## src/rtl/deck_mem_arbiter_if.sv

```systemverilog
// Deck memory arbiter bundle: three requesters (loader, shuffler, draw) plus the memory port.
// The arbiter takes the slave modport; the requester/memory environment takes master.
interface deck_mem_arbiter_if #(
  parameter int ADDR_W = 6,
  parameter int DATA_W = 7
);
  logic              req_l, req_s, req_d;
  logic              lock_l, lock_s, lock_d;
  logic              wen_l, wen_s, wen_d;
  logic [ADDR_W-1:0] addr_l, addr_s, addr_d;
  logic [DATA_W-1:0] wdata_l, wdata_s, wdata_d;
  logic              gnt_l, gnt_s, gnt_d;
  logic              rvalid_l, rvalid_s, rvalid_d;
  logic [DATA_W-1:0] rdata_l, rdata_s, rdata_d;
  logic [ADDR_W-1:0] mem_addr;
  logic              mem_wen;
  logic [DATA_W-1:0] mem_in, mem_out;

  modport slave (
    input  req_l, req_s, req_d, lock_l, lock_s, lock_d, wen_l, wen_s, wen_d,
    input  addr_l, addr_s, addr_d, wdata_l, wdata_s, wdata_d, mem_out,
    output gnt_l, gnt_s, gnt_d, rvalid_l, rvalid_s, rvalid_d,
    output rdata_l, rdata_s, rdata_d, mem_addr, mem_wen, mem_in
  );

  modport master (
    output req_l, req_s, req_d, lock_l, lock_s, lock_d, wen_l, wen_s, wen_d,
    output addr_l, addr_s, addr_d, wdata_l, wdata_s, wdata_d, mem_out,
    input  gnt_l, gnt_s, gnt_d, rvalid_l, rvalid_s, rvalid_d,
    input  rdata_l, rdata_s, rdata_d, mem_addr, mem_wen, mem_in
  );
endinterface

```

## src/rtl/deck_mem_arbiter.sv

```systemverilog
// Deck memory arbiter: loader-only INIT phase, then shuffler/draw round-robin.
// Define DECK_ARB_LOCK_EN to build the LOCKED state with its hold watchdog and busy flag.
module deck_mem_arbiter #(
  parameter int ADDR_W   = 6,
  parameter int DATA_W   = 7,
  parameter int LOCK_MAX = 8
) (
  input  logic               clk,
  input  logic               rst,
  input  logic               load_done,
  output logic               busy,
  deck_mem_arbiter_if.slave  bus
);
  typedef enum logic [1:0] {INIT, RUN, LOCKED} state_t;
  localparam logic P_S = 1'b0;
  localparam logic P_D = 1'b1;

  state_t     state, state_nxt;
  logic       ptr, ptr_nxt;
  logic       gnt_l, gnt_s, gnt_d;
  logic       who;
  logic [2:0] rd_pend;
  logic       unused_lock;

`ifdef DECK_ARB_LOCK_EN
  localparam int WD_W = $clog2(LOCK_MAX + 1);
  localparam logic [WD_W-1:0] WD_MAX = WD_W'(LOCK_MAX);
  logic [WD_W-1:0] wd, wd_nxt;
  logic            owner, owner_nxt;
  // blk/blk_who: watchdog-evicted owner may not re-lock until it drops lock once
  logic            blk, blk_nxt, blk_who, blk_who_nxt;
  logic            lk_gnt, lk_own, lk_blk;
  assign unused_lock = bus.lock_l;
  assign busy        = (state == LOCKED);
`else
  assign unused_lock = ^{bus.lock_l, bus.lock_s, bus.lock_d};
  assign busy        = 1'b0;
`endif

  always_ff @(posedge clk or posedge rst) begin
    if (rst) begin
      state   <= INIT;
      ptr     <= P_S;
      rd_pend <= '0;
`ifdef DECK_ARB_LOCK_EN
      wd      <= '0;
      owner   <= P_S;
      blk     <= 1'b0;
      blk_who <= P_S;
`endif
    end else begin
      state   <= state_nxt;
      ptr     <= ptr_nxt;
      rd_pend <= {gnt_d & ~bus.wen_d, gnt_s & ~bus.wen_s, gnt_l & ~bus.wen_l};
`ifdef DECK_ARB_LOCK_EN
      wd      <= wd_nxt;
      owner   <= owner_nxt;
      blk     <= blk_nxt;
      blk_who <= blk_who_nxt;
`endif
    end
  end

  assign who = gnt_d;

  always_comb begin
    state_nxt = state;
    ptr_nxt   = ptr;
`ifdef DECK_ARB_LOCK_EN
    wd_nxt      = wd;
    owner_nxt   = owner;
    blk_nxt     = blk;
    blk_who_nxt = blk_who;
    lk_gnt      = who ? bus.lock_d : bus.lock_s;
    lk_own      = owner ? bus.lock_d : bus.lock_s;
    lk_blk      = blk_who ? bus.lock_d : bus.lock_s;
    if (blk && !lk_blk) blk_nxt = 1'b0;
`endif
    unique case (state)
      INIT: if (load_done) state_nxt = RUN;
      RUN: if (gnt_s || gnt_d) begin
        ptr_nxt = ~who;
`ifdef DECK_ARB_LOCK_EN
        if (lk_gnt && !(blk && blk_who == who)) begin
          state_nxt = LOCKED;
          ptr_nxt   = ptr;
          owner_nxt = who;
          wd_nxt    = WD_W'(1);
        end
`endif
      end
`ifdef DECK_ARB_LOCK_EN
      LOCKED: begin
        if (!lk_own || wd == WD_MAX) begin
          state_nxt = RUN;
          ptr_nxt   = ~owner;
          wd_nxt    = '0;
          if (lk_own) begin
            blk_nxt     = 1'b1;
            blk_who_nxt = owner;
          end
        end else begin
          wd_nxt = wd + 1'b1;
        end
      end
`endif
      default: state_nxt = INIT;
    endcase
  end

  always_comb begin
    gnt_l = 1'b0;
    gnt_s = 1'b0;
    gnt_d = 1'b0;
    if (!rst) begin
      unique case (state)
        INIT: gnt_l = bus.req_l;
        RUN: begin
          if (bus.req_s && bus.req_d) begin
            gnt_s = (ptr == P_S);
            gnt_d = (ptr == P_D);
          end else begin
            gnt_s = bus.req_s;
            gnt_d = bus.req_d;
          end
        end
`ifdef DECK_ARB_LOCK_EN
        LOCKED: begin
          gnt_s = bus.req_s && (owner == P_S);
          gnt_d = bus.req_d && (owner == P_D);
        end
`endif
        default: ;
      endcase
    end
    bus.mem_wen  = 1'b0;
    bus.mem_addr = '0;
    bus.mem_in   = '0;
    if (gnt_l) begin
      bus.mem_wen = bus.wen_l; bus.mem_addr = bus.addr_l; bus.mem_in = bus.wdata_l;
    end else if (gnt_s) begin
      bus.mem_wen = bus.wen_s; bus.mem_addr = bus.addr_s; bus.mem_in = bus.wdata_s;
    end else if (gnt_d) begin
      bus.mem_wen = bus.wen_d; bus.mem_addr = bus.addr_d; bus.mem_in = bus.wdata_d;
    end
  end

  assign bus.gnt_l    = gnt_l;
  assign bus.gnt_s    = gnt_s;
  assign bus.gnt_d    = gnt_d;
  assign bus.rvalid_l = rd_pend[0];
  assign bus.rvalid_s = rd_pend[1];
  assign bus.rvalid_d = rd_pend[2];
  assign bus.rdata_l  = rd_pend[0] ? bus.mem_out : '0;
  assign bus.rdata_s  = rd_pend[1] ? bus.mem_out : '0;
  assign bus.rdata_d  = rd_pend[2] ? bus.mem_out : '0;
endmodule

```

## src/flat_wrapper.sv

```systemverilog
// flat-port wrapper written by rule: the top's interface ports become plain ports
module deck_mem_arbiter_flat 
#(
  parameter int ADDR_W   = 6,
  parameter int DATA_W   = 7,
  parameter int LOCK_MAX = 8
)
  (clk, rst, load_done, busy, bus_req_l, bus_req_s, bus_req_d, bus_lock_l, bus_lock_s, bus_lock_d, bus_wen_l, bus_wen_s, bus_wen_d, bus_addr_l, bus_addr_s, bus_addr_d, bus_wdata_l, bus_wdata_s, bus_wdata_d, bus_mem_out, bus_gnt_l, bus_gnt_s, bus_gnt_d, bus_rvalid_l, bus_rvalid_s, bus_rvalid_d, bus_rdata_l, bus_rdata_s, bus_rdata_d, bus_mem_addr, bus_mem_wen, bus_mem_in);
  deck_mem_arbiter_if #(.ADDR_W(ADDR_W), .DATA_W(DATA_W)) bus_i ();
  input  logic clk;
  input  logic rst;
  input  logic load_done;
  output logic busy;
  input wire logic [$bits(bus_i.req_l)-1:0] bus_req_l;
  input wire logic [$bits(bus_i.req_s)-1:0] bus_req_s;
  input wire logic [$bits(bus_i.req_d)-1:0] bus_req_d;
  input wire logic [$bits(bus_i.lock_l)-1:0] bus_lock_l;
  input wire logic [$bits(bus_i.lock_s)-1:0] bus_lock_s;
  input wire logic [$bits(bus_i.lock_d)-1:0] bus_lock_d;
  input wire logic [$bits(bus_i.wen_l)-1:0] bus_wen_l;
  input wire logic [$bits(bus_i.wen_s)-1:0] bus_wen_s;
  input wire logic [$bits(bus_i.wen_d)-1:0] bus_wen_d;
  input wire logic [$bits(bus_i.addr_l)-1:0] bus_addr_l;
  input wire logic [$bits(bus_i.addr_s)-1:0] bus_addr_s;
  input wire logic [$bits(bus_i.addr_d)-1:0] bus_addr_d;
  input wire logic [$bits(bus_i.wdata_l)-1:0] bus_wdata_l;
  input wire logic [$bits(bus_i.wdata_s)-1:0] bus_wdata_s;
  input wire logic [$bits(bus_i.wdata_d)-1:0] bus_wdata_d;
  input wire logic [$bits(bus_i.mem_out)-1:0] bus_mem_out;
  output wire logic [$bits(bus_i.gnt_l)-1:0] bus_gnt_l;
  output wire logic [$bits(bus_i.gnt_s)-1:0] bus_gnt_s;
  output wire logic [$bits(bus_i.gnt_d)-1:0] bus_gnt_d;
  output wire logic [$bits(bus_i.rvalid_l)-1:0] bus_rvalid_l;
  output wire logic [$bits(bus_i.rvalid_s)-1:0] bus_rvalid_s;
  output wire logic [$bits(bus_i.rvalid_d)-1:0] bus_rvalid_d;
  output wire logic [$bits(bus_i.rdata_l)-1:0] bus_rdata_l;
  output wire logic [$bits(bus_i.rdata_s)-1:0] bus_rdata_s;
  output wire logic [$bits(bus_i.rdata_d)-1:0] bus_rdata_d;
  output wire logic [$bits(bus_i.mem_addr)-1:0] bus_mem_addr;
  output wire logic [$bits(bus_i.mem_wen)-1:0] bus_mem_wen;
  output wire logic [$bits(bus_i.mem_in)-1:0] bus_mem_in;
  assign bus_i.req_l = bus_req_l;
  assign bus_i.req_s = bus_req_s;
  assign bus_i.req_d = bus_req_d;
  assign bus_i.lock_l = bus_lock_l;
  assign bus_i.lock_s = bus_lock_s;
  assign bus_i.lock_d = bus_lock_d;
  assign bus_i.wen_l = bus_wen_l;
  assign bus_i.wen_s = bus_wen_s;
  assign bus_i.wen_d = bus_wen_d;
  assign bus_i.addr_l = bus_addr_l;
  assign bus_i.addr_s = bus_addr_s;
  assign bus_i.addr_d = bus_addr_d;
  assign bus_i.wdata_l = bus_wdata_l;
  assign bus_i.wdata_s = bus_wdata_s;
  assign bus_i.wdata_d = bus_wdata_d;
  assign bus_i.mem_out = bus_mem_out;
  assign bus_gnt_l = bus_i.gnt_l;
  assign bus_gnt_s = bus_i.gnt_s;
  assign bus_gnt_d = bus_i.gnt_d;
  assign bus_rvalid_l = bus_i.rvalid_l;
  assign bus_rvalid_s = bus_i.rvalid_s;
  assign bus_rvalid_d = bus_i.rvalid_d;
  assign bus_rdata_l = bus_i.rdata_l;
  assign bus_rdata_s = bus_i.rdata_s;
  assign bus_rdata_d = bus_i.rdata_d;
  assign bus_mem_addr = bus_i.mem_addr;
  assign bus_mem_wen = bus_i.mem_wen;
  assign bus_mem_in = bus_i.mem_in;
  deck_mem_arbiter #(.ADDR_W(ADDR_W), .DATA_W(DATA_W), .LOCK_MAX(LOCK_MAX)) u_core (.clk(clk), .rst(rst), .load_done(load_done), .busy(busy), .bus(bus_i));
endmodule
```

## config.mk

```make
export PLATFORM = asap7
export DESIGN_NAME = deck_mem_arbiter_flat
export DESIGN_NICKNAME = d
export VERILOG_FILES = /design/src/rtl/deck_mem_arbiter_if.sv /design/src/rtl/deck_mem_arbiter.sv /design/src/flat_wrapper.sv
export SDC_FILE = /design/constraint.sdc
export NUM_CORES = 1
export LEC_CHECK = 0
export BUFFER_PORTS_ARGS = -buffer_cell BUFx4_ASAP7_75t_R
export CAP_MARGIN = 5
export CORE_MARGIN = 3
export CORE_UTILIZATION = 34
export CORNER = WC
export DETAILED_ROUTE_END_ITERATION = 16
export MAX_ROUTING_LAYER = M5
export PLACE_DENSITY = 0.87
export REMOVE_ABC_BUFFERS = 1
export SLEW_MARGIN = 20
export SYNTH_ARGS = -nofsm -noshare
export SYNTH_HDL_FRONTEND = slang
export SYNTH_SLANG_ARGS = --single-unit
```

## constraint.sdc

```tcl
# times in ps, capacitances in fF
create_clock -name clk -period 520 [get_ports clk]
set_input_delay 78 -clock clk [delete_from_list [all_inputs] [get_ports clk]]
set_output_delay 78 -clock clk [all_outputs]
set_load 1 [all_outputs]
```

== Word-level counts from Yosys, hierarchy flattened ==
Cells that the tools add are included.
Operators by class
  equal/unequal tests: 2
  mux-type cells: 22
  bitwise operators: 9
  reductions and logical operators: 5
Operator list (number)
  $mux 7: 6
  $mux 6: 3
  $mux 1: 11
  $not 1->1: 6
  $pmux 2 s2: 1
  $reduce_and 2->1: 2
  $and 1x1->1: 3
  $eq 2x1->1 const B: 1
  $logic_not 2->1: 1
  $mux 2: 1
  $ne 2x2->1 const B: 1
  $logic_and 1x1->1: 1
  $logic_or 1x1->1: 1
Word-level totals
  register bits: 6
  input port bits: 58
  word-level logic and storage cells: 41

== Longest topological paths before layout ==
Gate-level depths: netlist of run 1.
  word-level depth: 7
  depth in mapped cells: 5

== Worst setup path after synthesis of run 1 ==
No wires, ideal clock.
  path kind: flip-flop to output port
  start point: register u_core.state[0]
  end point: output port bus_mem_addr[3]
  arrival time: 311.2 ps
  required time: 442.0 ps
  path slack: 130.8 ps
  cell stages (with the launch flop): 6
  buffers on the path: 2
  path through: DFFASRHQNx1 > NOR2x2 > OA211x2 > BUFx6f > BUFx12f > AO222x2
Between the ends
  elaborated cells on any way between the ends: 11
RTL lines
  start: declaration: RTL line deck_mem_arbiter.sv:18  | state_t state, state_nxt;
  start signal: assignment: RTL line deck_mem_arbiter.sv:52  | state <= state_nxt;
  $eq 2x1->1: RTL line deck_mem_arbiter.sv:116  | unique case (state)
  $mux 1: RTL line deck_mem_arbiter.sv:116
  $mux 1: RTL line deck_mem_arbiter.sv:115  | if (!rst) begin
  named net bus_gnt_s: RTL line flat_wrapper.sv:31  | output wire logic [$bits(bus_i.gnt_s)-1:0] bus_gnt_s;
  $mux 6: RTL line deck_mem_arbiter.sv:141  | end else if (gnt_s) begin
  $mux 6: RTL line deck_mem_arbiter.sv:139  | if (gnt_l) begin
  end: declaration: RTL line flat_wrapper.sv:39  | output wire logic [$bits(bus_i.mem_addr)-1:0] bus_mem_addr;
The timed path passes the listed nets, and every way through them passes these cells.

== Worst setup path after layout of run 1 ==
  start point: register u_core.ptr
  end point: output port bus_mem_in[2]
Between the ends
  cells in the longest elaborated chain, start to end: 6
  elaborated cells on any way between the ends: 10
RTL lines
  start: declaration: RTL line deck_mem_arbiter.sv:19  | logic ptr, ptr_nxt;
  start signal: assignment: RTL line deck_mem_arbiter.sv:53  | ptr <= ptr_nxt;
  $mux 1 / $not 1->1 (equally long branches): RTL line deck_mem_arbiter.sv:119, deck_mem_arbiter.sv:120
  $mux 1, on equally long branches: RTL line deck_mem_arbiter.sv:116, deck_mem_arbiter.sv:119
  $mux 1, on equally long branches: RTL line deck_mem_arbiter.sv:115, deck_mem_arbiter.sv:116
  $mux 7 / $mux 1 (equally long branches): RTL line deck_mem_arbiter.sv:143, deck_mem_arbiter.sv:115
  $mux 7 *: RTL line deck_mem_arbiter.sv:141
  $mux 7 *: RTL line deck_mem_arbiter.sv:139
  end: declaration: RTL line flat_wrapper.sv:41  | output wire logic [$bits(bus_i.mem_in)-1:0] bus_mem_in;
Mark *: on every way between the ends. The rest lies on a longest branch, timed or not.

==> summary.md, run 1 <==
| Metric | Value |
|---|---|
| CP startpoint kind | `register` |
| Mapped cell area | `8.46 sq um` |
| Share of the synthesized area in the top cell type | `~29%` |
| WP data required | `between 400 and 500 ps` |
| Vias in the first global route | `~1200` |
| Dominant synthesized flop cell | `DFFASRHQNx1` |
| Clock Skews | `roughly 1.3 ps` |
| Clock sinks | `5` |
| F_max | `between 2000 and 2500 MHz` |
| Top cell type by total area after synthesis | `AO222x2` |
| Worst Max-Slew Pin Slew | `about 170 ps` |
| Setup violators final | `0` |
| Vias per cell | `approximately 5.6` |
| M3 wire length | `approximately 140 microns` |
| Maximum clock insertion buffer count | `2` |
| GRT Overall Usage | `under 10%` |
| Setup WS post-layout | `32.1 ps` |
| Outcome | `finished, final reports clean` |
| Worst r2r dst | `u_core.rd_pend[2]` |
| Unrepaired setup endpoints after global routing | `false` |
| Sequential share of the synthesized area | `22.4%` |
| Compound-cell area share of the yosys netlist | `a little under a third` |
| R2r worst-path depth | `3` |
| Routed WL | `between 500 and 600 microns` |
| Synthesized flop and latch total | `5` |
| Die ar. | `between 100 and 150 sq um` |
| Vias | `between 1000 and 1500` |
| TNS Setup | `0 ps` |
| Starting density of the core | `37.5%` |
| Num CTS Buffers | `3` |
| DP HPWL | `533 microns` |
| CP max FO | `17` |
| Leak | `roughly 340 nW` |
| Max H-tree Level | `1` |
| Worst Setup End Kind | `output pin` |
| Endpoints failing hold | `0` |
| I/O pins | `100` |
| Nets | `approximately 230` |
| Die height | `11.0 microns` |
| Synth async-reset ratio | `100%` |
| Dominant cell by count in the synthesized netlist | `AND2x2` |
| CTS tree | `built` |
| Adder-cell share of the synthesized area | `0%` |
| XOR/XNOR share of the synthesized area | `0%` |
| WL per Instance | `roughly 2.8 microns` |
| Largest net degree at the start of global routing | `18` |
| FILL cells | `~110` |
| Max-cap violations | `0` |
| Flop-to-flop setup slack | `183 ps` |
| Port buffer count | `95` |
| Slew Viols, Final | `0` |
| Core Rows | `17` |
| DRC viols | `0` |
| Hold Path Class | `in -> async` |
| Hold_buf cts | `0` |
| Synth cell types | `15` |
| Synth Area per Inst | `roughly 0.13 sq um` |
| Fin Hold WS | `approximately 52 ps` |
| Max rail drop VDD | `roughly 1600 uV` |
| Pre-CTS setup slack | `roughly 82 ps` |
| Post-cts sizing count | `0` |
| PwrDens | `2280 mW/mm^2` |
| Part of the cycle the worst path needs | `93.8%` |
| First-pass GRT wire length | `between 700 and 800 microns` |
| Gpl congestion | `a little over 0.6` |
| Synth Warn # | `1` |
| Clock root cell | `BUFx2` |
| Drt pass-1 iters | `4` |
| Chip Width | `approximately 11 microns` |
| Simple logic cell fraction of the synthesized area | `a little under a third` |
| M4 wire length | `~230 microns` |
| Proportion of layout cells with a drive suffix above 1 | `about 84%` |
| Largest family of logic cells by synthesized area | `simple AND/OR/NAND/NOR gates` |
| Post-CTS Setup Inserts | `0` |
| Clock Latency Late Sink | `roughly 52 ps` |
| Drt first-iter violations | `42` |
| Core area | `~23 sq um` |
| Antenna Nets Post-Route | `0` |
| Area growth syn-to-layout | `126%` |
| Remaining Overflow, GRT | `0` |
| Critical path class | `reg -> out` |
| Sequential standard cell area | `between 1.5 and 2 sq um` |
| M2 WL | `between 150 and 200 microns` |
| Crit path arrival time | `~410 ps` |
| Relative slew margins | `between 40% and 50%` |
| N_diodes | `0` |
| R2r startpoint | `u_core.state[0]` |
| Post-Synthesis Cells | `67` |
| Highest Signal Layer | `M5` |
| Post-synth top cells | `24 x AND2x2, 14 x AO222x2, 9 x INVx1, 5 x DFFASRHQNx1, 3 x NAND2x1` |
| Area occupied by multi-input gates | `approximately 5.4 sq um` |
| Final min period | `a little under 500 ps` |
| Top post-synthesis cells by area | `AO222x2 29%, AND2x2 25%, DFFASRHQNx1 22%` |
| Clock slew at reported path FFs | `~21 ps` |
[critical path: stages, from the launching register on]
cell and delay [ps]:
DFFASRHQNx1 109, NAND2x1 32, AND3x1 107, AO222x2 69, BUFx4 36
[cell type report]
type	count	share of cell area [%]
multi-input cells	46	28.1
well taps	34	5.19
repair buffers	96	51.1
inverters	9	2.06
tie cells	6	1.37
flip-flops and latches	5	9.92
clock buffers	4	2.21
[routing by layer]
metal / GRT usage (%) / up-vias
M1: - / 437
M7: - / -
M3: 6.19 / 127
M2: 9.00 / 542
M6: - / 0
M4: 11.4 / 14
M5: 1.84 / 0
[flip-flops by register name, summed over array words and instances, names as in the netlist]
signal / cells
u_core.rd_pend: 3
u_core.ptr: 1
u_core.state: 1
[how the worst max path moves through the flow]
| stage | startpoint | to | cells after the start |
|---|---|---|---|
| finish | u_core.ptr | bus_mem_in[2] | 4 |
| global route | u_core.state[0] | bus_mem_in[5] | 4 |
| CTS | u_core.ptr | bus_mem_in[3] | 4 |
| detailed placement | rst | bus_mem_in[2] | 6 |
| global placement | rst | bus_mem_wen | 6 |
| floorplan | u_core.state[0] | bus_mem_addr[0] | 3 |
[layout by cell type, fill, tap and decap left out, drive strengths merged]
cell type  Yosys  routed
OA211          1       1
AND2          24      24
NAND2          3       3
TIEHI          1       5
TIELO          1       1
BUF            5     100
AOI21          1       1
DFFASRHQN      5       5
AO222         14      14
NOR2           1       1
AND3           2       2
INV            9       9
[kinds of logic after synthesis]
group,Yosys count
AO/OA/AOI/OAI,16
buffers and inverters,14
flip-flops,5
other,2
AND/OR/NAND/NOR,30
[report_power, final]
| group | switching [W] | total, W | internal, W |
|---|---|---|---|
| combinational | 0.00000647 | 0.0000217 | 0.0000149 |
| sequential | 0.000000361 | 0.00000713 | 0.00000676 |
| clock | 0.00000385 | 0.0000147 | 0.0000108 |
[through the flow]
stage | instances | cell area, sq um | total power, W | utilization [%]
after detailed placement | 196 | 18.7 | 0.0000292 | 82.8
after CTS | 200 | 19.1 | 0.0000439 | 84.7
after global placement | 196 | 18.7 | 0.0000288 | 82.8
after floorplan | 66 | 7.92 | 0.0000137 | -
final | 200 | 19.1 | 0.0000435 | 84.7
after global routing | 200 | 19.1 | 0.0000451 | 84.7
Power figures use the tool's default switching activity.
==> run 2, diff against run 1 <==
==> constraint.sdc (replaced) <==
# times in ps, capacitances in fF
create_clock -name clk -period 520 [get_ports clk]
set_input_delay 78 -clock clk [delete_from_list [all_inputs] [get_ports clk]]
set_output_delay 78 -clock clk [all_outputs]
set_load 0.5 [all_outputs]
==> run 2 against run 1 <==
Effect of this change: die area is the same; routed wire length fell by 0.89%; maximum frequency hardly changed; critical endpoint is now bus_mem_addr[4]; worst hold slack better by 9.9 ps; final cell count increased by 0.50%; flip-flop and latch count is the same; register-to-register slack got worse by 8 ps; final area rose by 0.38%; clock-buffer cell count unchanged; clock power barely moved; power shrank 1.2%.
==> summary.md, run 2 (same netlist as run 1, synthesis figures left out) <==
| Metric | Value |
|---|---|
| Outcome | `finished, final reports clean` |
| Most common cell after layout, fill and taps aside | `BUFx4` |
| Crit path arrival time | `410 ps (about the same)` |
| Die height | `11.0 microns (unchanged)` |
| Max H-tree Level | `1 (unchanged)` |
| I/O pins | `100 (unchanged)` |
| Max-cap violations | `0 (unchanged)` |
| Hold_buf cts | `0 (unchanged)` |
| Core Rows | `17 (unchanged)` |
| Placement Cell Area | `18.7 sq um (+0.39%)` |
| Most flop-heavy register | `u_core.rd_pend` |
| CP Buf/Inv Count | `1 (unchanged)` |
| Chip Width | `11.0 microns (unchanged)` |
| Leak | `345 nW (+0.27%)` |
| Maximum clock insertion buffer count | `2 (unchanged)` |
| CP startpoint kind | `register` |
| Final instance area | `19.2 sq um (+0.38%)` |
| Relative slew margins | `46.0% (-1.3 points)` |
| Largest net degree at the start of global routing | `18 (unchanged)` |
| Clock Skews | `1.24 ps (-0.0143 ps)` |
| Num CTS Buffers | `3 (unchanged)` |
| TNS Setup | `0 ps (unchanged)` |
| DRC viols | `0 (unchanged)` |
| Nets | `226 (+0.44%)` |
| N_diodes | `0 (unchanged)` |
| Routed WL | `558 microns (-0.89%)` |
| Clock Latency Late Sink | `52 ps (about the same)` |
| Port buffer count | `95 (unchanged)` |
| Vias | `1083 (-3.3%)` |
| Largest regs | `u_core.rd_pend (3), u_core.ptr (1), u_core.state (1)` |
| Drt pass-1 iters | `3 (-1)` |
| Starting density of the core | `37.5% (unchanged)` |
| Slew Viols, Final | `0 (unchanged)` |
| Pre-CTS setup slack | `92.5 ps (+10.3 ps)` |
| First-pass GRT wire length | `778 microns (-0.51%)` |
| Unrepaired setup endpoints after global routing | `false` |
| Max rail drop VDD | `1350 uV (-15%)` |
| Clock slew at reported path FFs | `21 ps (about the same)` |
| Top delay family on crit path | `simple AND/OR/NAND/NOR gates` |
| Worst path slowest cell | `DFFASRHQNx1` |
| Setup WS post-layout | `32.4 ps (+0.378 ps)` |
| Remaining Overflow, GRT | `0 (unchanged)` |
| Area growth syn-to-layout | `127%` |
| WP data required | `442 ps (about the same)` |
| Most frequent cells in the layout | `95 x BUFx4, 24 x AND2x2, 14 x AO222x2` |
| Clock root cell | `BUFx2` |
| Crit-path max cell delay | `108 ps (about the same)` |
| Die ar. | `121 sq um (unchanged)` |
| Worst Max-Slew Pin Slew | `173 ps (+4.22 ps)` |
| GRT Overall Usage | `7.17% (+0.036 points)` |
| Worst Setup End Kind | `output pin` |
| Post-CTS Setup Inserts | `0 (unchanged)` |
| Antenna Nets Post-Route | `0 (unchanged)` |
| Endpoints failing hold | `0 (unchanged)` |
| Drt first-iter violations | `35 (-17%)` |
| Core area | `22.6 sq um (unchanged)` |
| Clock sinks | `5 (unchanged)` |
| Final min period | `488 ps (-0.378 ps)` |
| Vias in the first global route | `1185 (-0.84%)` |
| CP max FO | `17 (unchanged)` |
| Final Total Pwr | `0.0000430 W (-1.2%)` |
| Hold Path Class | `in -> reg` |
| Gpl congestion | `0.602 (-0.38%)` |
| DP HPWL | `537 microns (+0.79%)` |
| F_max | `2050 MHz (about the same)` |
| Fin util | `85.0% (+0.32 points)` |
| Setup violators final | `0 (unchanged)` |
| Proportion of layout cells with a drive suffix above 1 | `84.4% (+0.094 points)` |
| WL per Instance | `2.78 microns (-1.4%)` |
| PwrDens | `2240 mW/mm^2 (-1.6%)` |
| Max FFs per register | `3 (unchanged)` |
| Part of the cycle the worst path needs | `93.8% (about the same)` |
| Vias per cell | `5.39 (-3.8%)` |
| CTS tree | `built` |
| Crit path cell chain | `NAND2x1 -> AND3x1 -> AO222x2 -> BUFx4` |
| Post-cts sizing count | `0 (unchanged)` |
| Critical path class | `reg -> out` |
[run 2: where the power goes]
group | total (W) | switching, W | internal, W
Sequential | 0.00000712 | 0.000000346 | 0.00000676
Clock | 0.0000147 | 0.00000388 | 0.0000108
Combinational | 0.0000211 | 0.00000587 | 0.0000150
Total | 0.0000430 | 0.0000101 | 0.0000325
[run 2: metal layers]
layer | wire [microns] | GRT usage (%) | vias up
M1 | - | - | 439
M2 | 184 | 9.67 | 510
M3 | 137 | 6.12 | 123
M4 | 216 | 10.9 | 11
M5 | 20 | 1.84 | 0
M6 | 0 | - | 0
M7 | 0 | - | -
[run 2: stage by stage]
step	cells	hold slack (ps)
2_1_floorplan	66	67.7
5_1_grt	201	59.2
6_report	201	62.0
4_1_cts	201	61.0
3_3_place_gp	197	91.8
3_5_place_dp	197	94.9
[run 2: worst min-delay path, stage by stage]
cell	delay (ps)
BUFx4	34
INVx1	12
NAND2x1	11
[run 2: area by class of cell]
| cell class | count | area, sq um |
|---|---|---|
| Sequential cell | 5 | 1.90 |
| Inverter | 9 | 0.394 |
| Timing Repair Buffer | 97 | 9.84 |
| Clock buffer | 4 | 0.423 |
| Tie cell | 6 | 0.262 |
| Tap cell | 34 | 0.991 |
| Multi-Input combinational cell | 46 | 5.37 |
| Fill cell | 111 | 3.38 |
[run 2: worst paths after layout]
kind	from	end	slack (ps)	cells after the start
max in group asynchronous	rst	u_core.state[0]	423	3
min in group asynchronous	rst	u_core.ptr	74	3
setup / recovery	u_core.ptr	bus_mem_addr[4]	32	4
hold reg to reg	u_core.ptr	u_core.ptr	94	1
hold / removal	load_done	u_core.state[0]	62	3
setup reg to reg	u_core.state[0]	u_core.rd_pend[0]	176	3
